==> src/rtl/bcd_clock_core.sv <==
// rtl/bcd_clock_core.sv - HH:MM:SS BCD timekeeping core with 1 Hz prescaler,
// two-button set mode and blinking of the field being edited.
module bcd_clock_core #(
  parameter int CLK_RATE_HZ        = 390625,
  parameter int BLINK_RATE_HZ      = 2,
  parameter bit BLANK_LEADING_ZERO = 1'b1
) (
  input  logic        clk,
  input  logic        reset,
  input  logic        btn_mode,
  input  logic        btn_inc,
  output logic [23:0] time_bcd,
  output logic [5:0]  digit_enable_mask,
  output logic        second_tick,
  output logic        set_active
);

  localparam int PW       = (CLK_RATE_HZ > 1) ? $clog2(CLK_RATE_HZ) : 1;
  localparam int HALF_RAW = CLK_RATE_HZ / (2 * BLINK_RATE_HZ);
  localparam int HALF     = (HALF_RAW > 0) ? HALF_RAW : 1;
  localparam int BW       = (HALF > 1) ? $clog2(HALF) : 1;

  localparam logic [PW-1:0] PRESC_MAX = PW'(CLK_RATE_HZ - 1);
  localparam logic [BW-1:0] BLINK_MAX = BW'(HALF - 1);

  localparam logic [1:0] RUN         = 2'd0;
  localparam logic [1:0] SET_HOURS   = 2'd1;
  localparam logic [1:0] SET_MINUTES = 2'd2;

  logic [1:0]    state, state_next;
  logic [PW-1:0] presc;
  logic [BW-1:0] blink_cnt;
  logic          blink_on;
  logic          tick;
  logic [23:0]   time_next;
  logic [5:0]    mask_next;

  function automatic logic [7:0] inc_mod60(input logic [7:0] v);
    if (v[3:0] == 4'd9)
      return (v[7:4] == 4'd5) ? 8'h00 : {v[7:4] + 4'd1, 4'd0};
    return {v[7:4], v[3:0] + 4'd1};
  endfunction

  function automatic logic [7:0] inc_mod24(input logic [7:0] v);
    if (v == 8'h23)
      return 8'h00;
    if (v[3:0] == 4'd9)
      return {v[7:4] + 4'd1, 4'd0};
    return {v[7:4], v[3:0] + 4'd1};
  endfunction

  assign tick = (state == RUN) && (presc == PRESC_MAX);

  always_comb begin
    state_next = state;
    time_next  = time_bcd;
    case (state)
      RUN: begin
        if (tick) begin
          time_next[7:0] = inc_mod60(time_bcd[7:0]);
          if (time_bcd[7:0] == 8'h59) begin
            time_next[15:8] = inc_mod60(time_bcd[15:8]);
            if (time_bcd[15:8] == 8'h59)
              time_next[23:16] = inc_mod24(time_bcd[23:16]);
          end
        end
        if (btn_mode)
          state_next = SET_HOURS;
      end
      SET_HOURS: begin
        if (btn_mode)
          state_next = SET_MINUTES;
        else if (btn_inc)
          time_next[23:16] = inc_mod24(time_bcd[23:16]);
      end
      SET_MINUTES: begin
        if (btn_mode) begin
          state_next     = RUN;
          time_next[7:0] = 8'h00;
        end else if (btn_inc) begin
          time_next[15:8] = inc_mod60(time_bcd[15:8]);
        end
      end
      default: state_next = RUN;
    endcase
  end

  // Blink masking uses the registered phase, so it lands one cycle after a phase change;
  // leading-zero blanking follows the new hours so it stays aligned with time_bcd.
  always_comb begin
    mask_next = 6'b111111;
    if (BLANK_LEADING_ZERO && (time_next[23:20] == 4'd0))
      mask_next[5] = 1'b0;
    if (!blink_on) begin
      if (state == SET_HOURS)
        mask_next[5:4] = 2'b00;
      else if (state == SET_MINUTES)
        mask_next[3:2] = 2'b00;
    end
  end

  always_ff @(posedge clk) begin
    if (reset) begin
      state             <= RUN;
      presc             <= '0;
      blink_cnt         <= '0;
      blink_on          <= 1'b1;
      time_bcd          <= 24'h000000;
      second_tick       <= 1'b0;
      set_active        <= 1'b0;
      digit_enable_mask <= BLANK_LEADING_ZERO ? 6'b011111 : 6'b111111;
    end else begin
      state             <= state_next;
      time_bcd          <= time_next;
      second_tick       <= tick;
      set_active        <= (state_next != RUN);
      digit_enable_mask <= mask_next;

      if ((state != RUN) || btn_mode || tick)
        presc <= '0;
      else
        presc <= presc + 1'b1;

      if ((state == RUN) || btn_mode || btn_inc) begin
        blink_cnt <= '0;
        blink_on  <= 1'b1;
      end else if (blink_cnt == BLINK_MAX) begin
        blink_cnt <= '0;
        blink_on  <= ~blink_on;
      end else begin
        blink_cnt <= blink_cnt + 1'b1;
      end
    end
  end

endmodule

==> config.mk <==
export PLATFORM = asap7
export DESIGN_NAME = bcd_clock_core
export DESIGN_NICKNAME = d
export VERILOG_FILES = /design/src/rtl/bcd_clock_core.sv
export SDC_FILE = /design/constraint.sdc
export NUM_CORES = 1
export LEC_CHECK = 0
export BUFFER_PORTS_ARGS = -buffer_cell BUFx2_ASAP7_75t_R
export CORE_MARGIN = 1
export CORE_UTILIZATION = 30
export CORNER = BC
export DETAILED_ROUTE_END_ITERATION = 10
export GPL_TIMING_DRIVEN = 0
export PLACE_DENSITY = 0.52
export SLEW_MARGIN = 40
export SYNTH_ARGS = -nofsm -noshare
export SYNTH_HDL_FRONTEND = slang
export SYNTH_SLANG_ARGS = --single-unit
==> constraint.sdc <==
# times in ps, capacitances in fF
create_clock -name clk -period 463 [get_ports clk]
set_input_delay 0 -clock clk [delete_from_list [all_inputs] [get_ports clk]]
set_output_delay 0 -clock clk [all_outputs]
set_load 2 [all_outputs]
### After elaboration in Yosys (flattened, before gate mapping)

Index checks and enable logic that the tools add are counted.

| storage, ports and cells | value |
|---|---|
| register bits | 71 |
| output and inout bits | 32 |
| word-level logic and storage cells | 129 |

| operators by class | value |
|---|---|
| add/sub/neg operators | 8 |
| equal/unequal tests | 23 |
| muxes and demuxes | 60 |
| bitwise operators | 1 |
| reduce and logical (&&, ||, !) cells | 21 |

Operators with widths:

| cell | count |
|---|---|
| $mux W8 | 19 |
| $pmux W16 S2 | 1 |
| $mux W1 | 29 |
| $add A4 B1 Y4 const B | 6 |
| $mux W24 | 1 |
| $add A19 B1 Y19 const B | 1 |
| $eq A19 B19 Y1 const B | 1 |
| $add A17 B1 Y17 const B | 1 |
| $eq A17 B17 Y1 const B | 1 |
| $eq A8 B7 Y1 const B | 2 |
| $mux W16 | 1 |
| $pmux W8 S2 | 1 |
| $ne A2 B2 Y1 const B | 7 |
| $eq A4 B4 Y1 const B | 3 |
| $mux W2 | 6 |
| $eq A4 B3 Y1 const B | 2 |
| $eq A8 B6 Y1 const B | 1 |
| $ne A2 B1 Y1 const B | 4 |
| $reduce_bool A2 Y1 | 4 |
| $reduce_and A7 Y1 | 1 |
| $pmux W2 S3 | 1 |
| $reduce_and A6 Y1 | 1 |
| $reduce_or A2 Y1 | 3 |
| $reduce_or A3 Y1 | 2 |
| 11 further kinds | 14 |

### Longest topological paths before layout

Gate-level depths: netlist (run 1).

| depth | value |
|---|---|
| depth in word-level cells | 21 |
| depth in mapped cells | 9 |
| depth with buffers taken out | 7 |

### Least setup slack after synthesis (run 1)

No wires, ideal clock.

| timing | value |
|---|---|
| path type | reg2reg |
| from | register blink_cnt[0] |
| to | register blink_cnt[16] |
| setup time | 14.9 ps |
| arrival | 252.3 ps |
| slack | 195.8 ps |
| stages on the path, launching flop included | 8 |
| buffers on the path | 0 |
| path through | DFFHQNx1 > OR4x1 > OR5x1 > OR4x1 > OR3x1 > OR4x1 > XNOR2x1 > AND2x4 |

| on the way | value |
|---|---|
| longest elaborated chain between the ends | 2 |
| elaborated cells on any way between the ends | 3 |
| those cells by class | add/sub: 1; eq/ne: 1; reduce/logical: 1 |

RTL lines:

| what | RTL line | text |
|---|---|---|
| start, declared | 32 | `logic [BW-1:0] blink_cnt;` |
| start signal, assigned | 131 | `blink_cnt <= blink_cnt + 1'b1;` |
| parallel branches: the longest is 2 deep, another holds $add A17 B1 Y17 | - |  |

Several ways; the timed one is not identified.
A chain may end at the register's enable or synchronous reset.

### Final worst setup path (run 1)

Ends and elaborated chain as after synthesis.

==> qor.yml, run 1 <==
timing:
  fin_crit_sh_pct: 59.24
  grt_setup_unrepaired: "no"
  postLayoutSetupSlackWorst_ps: 188.7
  max_freq_mhz: 3646
  skew_ps: 3.042
  hold_ws_ps: 6.411
  drv_slew: 0
  setup_viol: 0
  finalHoldViolCount: 0
  period_minus_slack_ps: 274.3
  fin_setup_tns_ps: 0
  worst_slew_pin_slew_ps: 50.93
  maxSlewHeadroom_pct: 84.09
flow_run:
  drv_cap: 0
routing:
  drtIter0Drc: 74
  wl_um: 823
  firstDrtPassIters: 2
  vias: 3211
  drc: 0
  avgRoutedWirePerCell_um: 1.580
  final_antenna_net_count: 0
  via_per_inst: 6.163
min_path:
  min-delay-start: "btn_inc"
  min_path_type: "in -> reg"
  hold-path-endpoint: "blink_on"
  whs_path_depth: 4
placed_design:
  placed_cell_area_um2: 52.20
  dpl.hpwl_um: 602.7
  place_ws_ps: 184.8
  gp_congestion: 0.5459
  io_buffers: 32
final_layout:
  num_antenna_cells: 0
  final_util_pct: 35.71
  fillers: 759
  area_growth_pct: 17.38
  nNetsFinal: 428
  drive_gt1_share_pct: 29.37
  final_area_um2: 55.33
floorplanning:
  die_w_um: 14.53
  start_util_pct: 30.43
  rows: 46
  coreArea_um2: 154.9
  dieArea_um2: 211.2
  ios: 36
  fp.dieH_um: 14.53
power:
  clkPwrFrac_pct: 47.3
  peakVddDrop_mv: 1.887
  combPwrFrac_pct: 4.8
  switchingPower_uw: 96.63
  powerDensity_nw_per_um2: 8511
  p_leak_uw: 0.03442
  internal-power_uw: 374.3
  swShare_pct: 20.52
  power.share.sequential_pct: 47.9
clock_tree:
  cts_buffer_depth: 2
  clock_sinks: 68
  clk_pin_slew_worst_paths_ps: 17
  cts_tree: "done"
  hold_buffers: 9
  h-tree-depth: 3
  clockRootBuffer: "BUFx4"
  cts_made_buffers: 9
  clock_latency_ps: 47
  postCtsSetupBuffers: 0
  ctsResizeCount: 0
logic_synthesis:
  synth_area_leaders: "DFFHQNx1, AND3x1, NAND2x1"
  netlist_area_um2: 47.14
  ys_seq_area_share_pct: 42.07
  synth_async_sr_flop_share_pct: 0
  yosysTopAreaCellShare_pct: 42.07
  synthFlopType: "DFFHQNx1"
  syn_area_per_cell_um2: 0.1271
  synth-seq-cells: 68
  yosysTopAreaCell: "DFFHQNx1"
  syn_inst: 371
  yosysWarnings: 1
  ys_types: 28
grt:
  grt_pass1_wl_um: 1382
  grt-ovfl-total: 0
  grt_pass1_vias: 3155
  grt_max_degree: 12
  grt_usage_pct: 4.940
worst_setup_path:
  r2r_end: "blink_cnt[16]"
  r2r_start: "blink_cnt[0]"
  endpoint_kind: "register"
  required_ps: 510
  rrSetupSlack_ps: 189
  criticalPathCategory: "reg -> reg"
  cp_max_fo: 5
  worstRegToRegCells: 7
  crit_path_start_kind: "register"
  critPathArrivalTime_ps: 321
run_status:
  status: "completed"
[worst max-delay path: stages, from the launching register on]
cell and delay [ps]:
DFFHQNx1 50, OR4x1 39, OR5x1 46, OR4x1 38
OR3x1 32, OR4x1 34, XNOR2x1 18, AND2x4 14
[per-stage QoR]
step	instances	total power [uW]
2_1_floorplan	372	250.6
3_3_place_gp	496	255.0
3_5_place_dp	496	255.0
4_1_cts	521	473.2
5_1_grt	521	480.3
6_report	521	470.9
[per-layer routing]
metal,GRT usage [%],routed length (um)
M2,10.90,363
M3,9.696,396
M5,2.408,30
M7,0,0
M4,1.070,33
M6,0,0
[synthesized netlist by cell type (all sizes together), types with 3 or more instances]
library cell and n:
AND5 7, AO21 13, NAND3 3, OAI21 8, OA21 9, OR5 5, INV 47, XOR2 3
OR4 14, AND2 15, AOI21 11, AND4 13, XNOR2 9, OR3 29, NAND2 32, DFFHQN 68
OR2 18, NOR2 9, AND3 40, BUF 12
[power groups by stage]
stage                     sequential [uW]  clock (uW)  combinational [uW]
final                                 226         223                22.4
after detailed placement              234           0                21.0
after CTS                             226         225                22.7
after global routing                  226         231                23.8
after global placement                234           0                20.9
after floorplan                       234           0                16.9
[cell type report]
class	instances	area (um2)	share of cell area (%)
multi-input combinational	243	24.33	43.98
clock buffer	16	2.479	4.480
timing repair buffer	41	2.989	5.402
inverter	47	2.056	3.715
sequential	68	19.83	35.84
tap	92	2.683	4.848
tie	2	0.08748	0.1581
buffer	12	0.8748	1.581
[worst max-delay path by stage]
stage                     slack [ps]             to         start  depth (start not counted)
after floorplan                  196  blink_cnt[16]  blink_cnt[0]                          7
after global placement           184  blink_cnt[16]  blink_cnt[0]                          7
after detailed placement         185  blink_cnt[16]  blink_cnt[0]                          7
after CTS                        189  blink_cnt[16]  blink_cnt[0]                          7
after global routing             182  blink_cnt[16]  blink_cnt[0]                          7
final                            189  blink_cnt[16]  blink_cnt[0]                          7
[sequential cells by signal (all words and copies together), names as in the netlist]
register / count
blink_cnt: 17
blink_on: 1
time_bcd: 24
digit_enable_mask: 3
set_active: 1
presc: 19
state: 2
second_tick: 1
[cells by family (layout without fill, tap and decap cells)]
family                 count (synthesis)  after routing  synth area share (%)
AND/OR/NAND/NOR                      186            186                 37.21
flip-flops                            68             68                 42.07
buffers and inverters                 59            116                 6.217
AO/OA/AOI/OAI                         45             45                 10.30
XOR/XNOR                              12             12                 4.114
other                                  1              2               0.09279
[cell usage in the layout (no fill, tap or decap)]
master    instances
XNOR2x2           8
BUFx12            4
XNOR2x1           1
AND4x1           13
AND2x4            1
DFFHQNx1         68
AO22x1            1
BUFx24            1
OR3x1            29
NOR2x1            9
AOI21x1          11
OR5x1             5
XOR2x2            3
OA21x2            9
INVx1            47
AND5x1            6
AND3x1           40
NAND3x1           3
OR4x1            14
BUFx4f            1
BUFx4             9
OA211x2           2
AO21x1           13
OA31x2            1
NAND2x1          32
TIEHIx1           2
AND2x2           14
OR2x2            18
NOR3x1            1
AND5x2            1
BUFx2            54
OAI21x1           8
No activity file was read; power rests on OpenSTA's default activity.
==> run 2, diff against run 1 <==
- ABC_AREA: unset -> 1
- clock period: 463 -> 272 ps (I/O delays scaled with it)
==> run 2 against run 1 <==
Global-route usage is 0.29 points higher. Count of clock-buffer cells in the layout down 1. Sequential share of layout area fell by 7.4 points. Cell count up 28%. Critical path depth stayed put. Sequential cell count unchanged.
==> qor.yml, run 2 <==
run_status:
  status: "completed"
logic_synthesis:
  netlist_area_um2: 61.05  # +30%
  ys_top_cells_by_count: "INVx1, DFFHQNx1, NAND2x1, NOR2x1, AND3x1"
  yosysWarnings: 1  # unchanged
  synth.most_common_cell: "INVx1"
  ys_types: 39  # +39%
  synthFlopType: "DFFHQNx1"
  yosysTopAreaCellShare_pct: 32.48  # -9.6 points
  synth_async_sr_flop_share_pct: 0  # unchanged
  synth-seq-cells: 68  # unchanged
  syn_area_per_cell_um2: 0.1199  # -5.6%
  ys_seq_area_share_pct: 32.48  # -9.6 points
  syn_inst: 509  # +37%
  yosysTopAreaCell: "DFFHQNx1"
  synth_area_leaders: "DFFHQNx1, NAND2x1, NOR2x1"
timing:
  grt_setup_unrepaired: "no"
  finalHoldViolCount: 0  # unchanged
  maxSlewHeadroom_pct: 82.41  # -1.7 points
  postLayoutSetupSlackWorst_ps: 25.43  # -163.3 ps
  worst_slew_pin_slew_ps: 56.28  # +5.357 ps
  skew_ps: 3.528  # +0.4859 ps
  period_minus_slack_ps: 246.6  # -27.71 ps
  fin_crit_sh_pct: 90.65  # +31 points
  setup_viol: 0  # unchanged
  hold_ws_ps: 6.034  # -0.3767 ps
  max_freq_mhz: 4056  # +11%
  fin_setup_tns_ps: 0  # unchanged
  drv_slew: 0  # unchanged
floorplanning:
  coreArea_um2: 199.4  # +29%
  fp.dieH_um: 16.26  # +12%
  dieArea_um2: 264.5  # +25%
  start_util_pct: 30.62  # +0.19 points
  ios: 36  # unchanged
  die_w_um: 16.26  # +12%
  rows: 52  # +13%
worst_setup_path:
  endpoint_kind: "register"
  path_cells: "NAND2x2 -> NOR3x1 -> NAND3x2 -> AND4x1 -> BUFx6f -> BUFx12f -> AND3x2"
  crit_path_start_kind: "register"
  critPathMaxStageDelay_ps: 57  # +7 ps
  required_ps: 312  # -198 ps
  critPathArrivalTime_ps: 287  # -34 ps
  startpoint: "state[1]"
  r2r_start: "state[1]"
  crit_path_top_delay_cell: "DFFHQNx1"
  cp_max_fo: 10  # +5
  criticalPathCategory: "reg -> reg"
clock_tree:
  clock_sinks: 68  # unchanged
  clock_latency_ps: 48  # about the same
  clockRootBuffer: "BUFx4"
  ctsResizeCount: 0  # unchanged
  h-tree-depth: 3  # unchanged
  clk_pin_slew_worst_paths_ps: 18  # about the same
  cts_tree: "done"
  cts_buffer_depth: 2  # unchanged
  cts_made_buffers: 9  # unchanged
routing:
  drtIter0Drc: 80  # +8.1%
  avgRoutedWirePerCell_um: 1.623  # +2.8%
  drc: 0  # unchanged
  firstDrtPassIters: 3  # +1
  via_per_inst: 6.025  # -2.2%
  vias: 4031  # +26%
  wl_um: 1086  # +32%
  final_antenna_net_count: 0  # unchanged
final_layout:
  top_register: "time_bcd"
  area_growth_pct: 14.16
  largest_reg_flops: 24  # unchanged
  drive_gt1_share_pct: 29.91  # +0.54 points
  final_cell_mix: "INVx1, DFFHQNx1, NAND2x1, NOR2x1, BUFx2"
  reg_top3: "time_bcd: 24 flops, presc: 19 flops, blink_cnt: 17 flops"
  nNetsFinal: 564  # +32%
  num_antenna_cells: 0  # unchanged
  final_common_cell: "INVx1"
grt:
  grt_pass1_wl_um: 1773  # +28%
  grt_pass1_vias: 3921  # +24%
  grt_usage_pct: 5.228  # +0.29 points
  grt-ovfl-total: 0  # unchanged
  grt_max_degree: 13  # +1
placed_design:
  io_buffers: 33  # +3.1%
  dpl.hpwl_um: 848.6  # +41%
  gp_congestion: 0.5214  # -4.5%
  place_ws_ps: 25.88  # -159.0 ps
min_path:
  min-delay-start: "btn_mode"
  min_path_type: "in -> reg"
power:
  powerDensity_nw_per_um2: 12040  # +41%
  peakVddDrop_mv: 2.873  # +52%
  p_leak_uw: 0.04448  # +29%
flow_run:
  drv_cap: 0  # unchanged
run 2: changes by cell type after synthesis, moves of 12 or more:
| cell | before | now |
|---|---|---|
| NAND2x2 | 0 | 13 |
| NOR2x1 | 9 | 51 |
| AOI21x1 | 11 | 24 |
| AND2x2 | 14 | 26 |
| OR3x1 | 29 | 0 |
| NAND2x1 | 32 | 62 |
| INVx1 | 47 | 80 |
| OR2x2 | 18 | 4 |
run 2: cell families (layout without fill, tap and decap cells):
kind of cell / after synthesis / after routing / synth area share [%]
AND/OR/NAND/NOR: 242 / 242 / 41.27
buffers and inverters: 109 / 164 / 9.601
AO/OA/AOI/OAI: 82 / 82 / 14.74
flip-flops: 68 / 68 / 32.48
XOR/XNOR: 7 / 7 / 1.839
other: 1 / 2 / 0.07165
run 2: routing by layer:
metal  GRT usage (%)  wire [um]  vias to the layer above
M7                 0          0                        -
M6                 0          0                        0
M5             2.086         34                        0
M4             1.533         54                       32
M3             10.33        529                      112
M2             11.53        468                     2171
M1                 -          -                     1716
run 2: final cells by class:
type	instances	area (um2)
buffer	16	1.473
clock buffer	15	2.610
clock inverter	1	0.1166
fill	999	129.7
inverter	93	4.389
multi-input combinational	331	35.31
sequential	68	19.83
tap	104	3.033
tie	2	0.08748
timing repair buffer	39	2.843
run 2: where the power goes:
part	switching [uW]	internal (uW)
registers	3.37	378
logic	27.3	15.3
clock network	152	262
total	183	656
run 2: through the flow:
stage	cell area, um2	utilization [%]	total power, uW	std cells
3_5_place_dp	66.53	33.37	436.9	647
4_1_cts	69.69	34.95	847.7	669
5_1_grt	69.69	34.95	859.8	669
6_report	69.69	34.95	839.1	669
2_1_floorplan	61.09	-	428.9	510
3_3_place_gp	66.53	33.37	437.0	647
run 2: worst max-delay path: cells and delay by family (launching register included):
family | cells | cell delay, ps
buffers and inverters | 2 | 34
DFF | 1 | 57
and+or+nand+nor | 5 | 139
run 2: repair_timing:
| item | CTS | global route |
|---|---|---|
| hold buffers | 6 | 0 |
| endpoints found under the hold margin | 13 | 0 |
| setup buffers | 0 | 0 |
run 2: worst paths after layout:
| check | endpoint | slack [ps] | cells past startpoint |
|---|---|---|---|
| max | presc[1] | 25 | 7 |
| min | state[1] | 6 | 5 |
| max reg2reg | presc[1] | 25 | 7 |
| min reg2reg | blink_cnt[13] | 37 | 1 |
==> run 3, diff against run 2 <==
- PLACE_DENSITY: 0.52 -> 0.49
- RECOVER_POWER: unset -> 100
==> run 3 against run 2 <==
Hold slack improved by 1.5 ps. Count of clock-buffer cells in the layout decreased by 2. Combinational power shrank 2%. Cell count down 0.15%. Highest routed layer unchanged. Largest cell class unchanged. Register-to-register slack got worse by 2 ps.
==> qor.yml, run 3 (synthesized netlist as in run 2, its figures left out) <==
clock_tree:
  clock_latency_ps: 47  # about the same
  cts_buffer_depth: 2  # unchanged
  cts_made_buffers: 9  # unchanged
  ctsResizeCount: 0  # unchanged
  postCtsSetupBuffers: 0  # unchanged
  clock_sinks: 68  # unchanged
  clockRootBuffer: "BUFx4"
  clk_pin_slew_worst_paths_ps: 18  # about the same
  h-tree-depth: 3  # unchanged
  cts_tree: "done"
worst_setup_path:
  critPathMaxStageDelay_ps: 56  # about the same
  rrSetupSlack_ps: 23  # -2 ps
  r2r_start: "state[1]"
  crit_path_top_delay_cell: "DFFHQNx1"
  endpoint_kind: "register"
  critPathArrivalTime_ps: 288  # about the same
  criticalPathCategory: "reg -> reg"
  r2r_end: "time_bcd[18]"
  cp_max_fo: 10  # unchanged
  crit_buf_inv: 3  # +1
  cp_top_family: "simple AND/OR/NAND/NOR gates"
  path_cells: "NAND2x2 -> INVx4 -> NAND3x1 -> NOR3x1 -> BUFx2 -> NAND2x2 -> NAND2x2 -> INVx3 -> AO21x1 -> AND3x2"
  crit_path_start_kind: "register"
  required_ps: 311  # about the same
  path_common_cell: "NAND2x2"
  worstRegToRegCells: 10  # +3
placed_design:
  gp_congestion: 0.5343  # +2.5%
  dpl.hpwl_um: 862.9  # +1.7%
  io_buffers: 33  # unchanged
  place_ws_ps: 27.24  # +1.361 ps
  placed_cell_area_um2: 66.53  # unchanged
floorplanning:
  rows: 52  # unchanged
  ios: 36  # unchanged
  fp.dieH_um: 16.26  # unchanged
  start_util_pct: 30.62  # unchanged
  die_w_um: 16.26  # unchanged
  dieArea_um2: 264.5  # unchanged
  coreArea_um2: 199.4  # unchanged
min_path:
  hold-path-endpoint: "set_active"
  whs_path_depth: 5  # unchanged
  min-delay-start: "btn_mode"
  min_path_type: "in -> reg"
routing:
  drtIter0Drc: 51  # -36%
  wl_m2_um: 476  # +1.7%
  firstDrtPassIters: 4  # +1
  via_per_inst: 6.070  # +0.75%
  wl_um: 1113  # +2.5%
  avgRoutedWirePerCell_um: 1.666  # +2.6%
  final_antenna_net_count: 0  # unchanged
  vias: 4055  # +0.60%
  dr_wl_m4_um: 49  # -9.3%
  wl_m3_um: 554  # +4.7%
  drc: 0  # unchanged
grt:
  grt_pass1_wl_um: 1827  # +3.0%
  grt_max_degree: 12  # -1
  grt-ovfl-total: 0  # unchanged
  grt_usage_pct: 5.378  # +0.15 points
  grt_pass1_vias: 3979  # +1.5%
final_layout:
  fillers: 1013  # +1.4%
  regArea_um2: 19.83  # unchanged
  final_area_um2: 68.31  # -2.0%
  area_growth_pct: 11.89
  reg_top3: "time_bcd: 24 flops, presc: 19 flops, blink_cnt: 17 flops"
  largest_reg_flops: 24  # unchanged
  num_antenna_cells: 0  # unchanged
  nNetsFinal: 564  # unchanged
  top_register: "time_bcd"
  drive_gt1_share_pct: 28.19  # -1.7 points
  final_common_cell: "INVx1"
  final_cell_mix: "INVx1, DFFHQNx1, NAND2x1, BUFx2, NOR2x1"
  multi_input_area_um2: 34.92  # -1.1%
timing:
  maxSlewHeadroom_pct: 82.26  # -0.15 points
  fin_crit_sh_pct: 91.41  # +0.76 points
  max_freq_mhz: 4022  # -0.83%
  grt_setup_unrepaired: "no"
  setup_viol: 0  # unchanged
  skew_ps: 3.052  # -0.4765 ps
  drv_slew: 0  # unchanged
  period_minus_slack_ps: 248.6  # +2.069 ps
  finalHoldViolCount: 0  # unchanged
  hold_ws_ps: 7.546  # +1.512 ps
  worst_slew_pin_slew_ps: 56.77  # +0.4847 ps
  postLayoutSetupSlackWorst_ps: 23.36  # -2.069 ps
  fin_setup_tns_ps: 0  # unchanged
flow_run:
  drv_cap: 0  # unchanged
power:
  p_leak_uw: 0.04306  # -3.2%
  peakVddDrop_mv: 3.176  # +11%
  powerDensity_nw_per_um2: 10640  # -12%
  total_power_uw: 726.5  # -13%
run_status:
  status: "completed"
[run 3: what timing repair did]
action,CTS,global route
hold buffers,6,0
endpoints found under the hold margin,10,0
endpoints found under the setup margin,0,0
[run 3: worst max-delay path by stage]
stage                         to  slack (ps)  cells after the start  startpoint
finish              time_bcd[18]          23                     10    state[1]
global placement        presc[1]          27                      7    state[1]
floorplan              presc[16]          50                      7    state[1]
detailed placement      presc[1]          27                      7    state[1]
global route        time_bcd[18]          11                     10    state[1]
CTS                     presc[1]          30                      7    state[1]
[run 3: where the power goes]
group          internal, uW  switching (uW)  total (uW)
Clock                   162             140         303
Combinational          15.2            26.6        41.8
Sequential              379            3.34         382
[run 3: stage by stage]
stage / utilization (%) / std cells
6_report: 34.26 / 668
5_1_grt: 34.26 / 668
4_1_cts: 34.52 / 668
3_5_place_dp: 33.37 / 647
3_3_place_gp: 33.37 / 647
2_1_floorplan: - / 510
[run 3: per-layer routing]
metal | track usage, % | up-vias | share of wire (%)
M1 | - | 1716 | -
M2 | 12.03 | 2183 | 43
M3 | 10.85 | 127 | 50
M4 | 1.190 | 29 | 4.4
M5 | 2.039 | 0 | 2.9
M6 | 0 | 0 | 0
M7 | 0 | - | 0
[run 3: layout make-up]
| cell class | count | area share [%] |
|---|---|---|
| buffer | 16 | 2.113 |
| timing repair buffer | 39 | 4.162 |
| clock inverter | 2 | 0.2561 |
| sequential | 68 | 29.03 |
| inverter | 93 | 6.275 |
| clock buffer | 13 | 2.476 |
| tie | 2 | 0.1281 |
| multi-input combinational | 331 | 51.12 |
| tap | 104 | 4.440 |
[run 3: worst reg2reg max path: stages (launching register included)]
cell      delay, ps
DFFHQNx1         56
NAND2x2          32
INVx4            15
NAND3x1          14
NOR3x1           21
BUFx2            33
NAND2x2          16
NAND2x2          12
INVx3            11
AO21x1           13
AND3x2           19
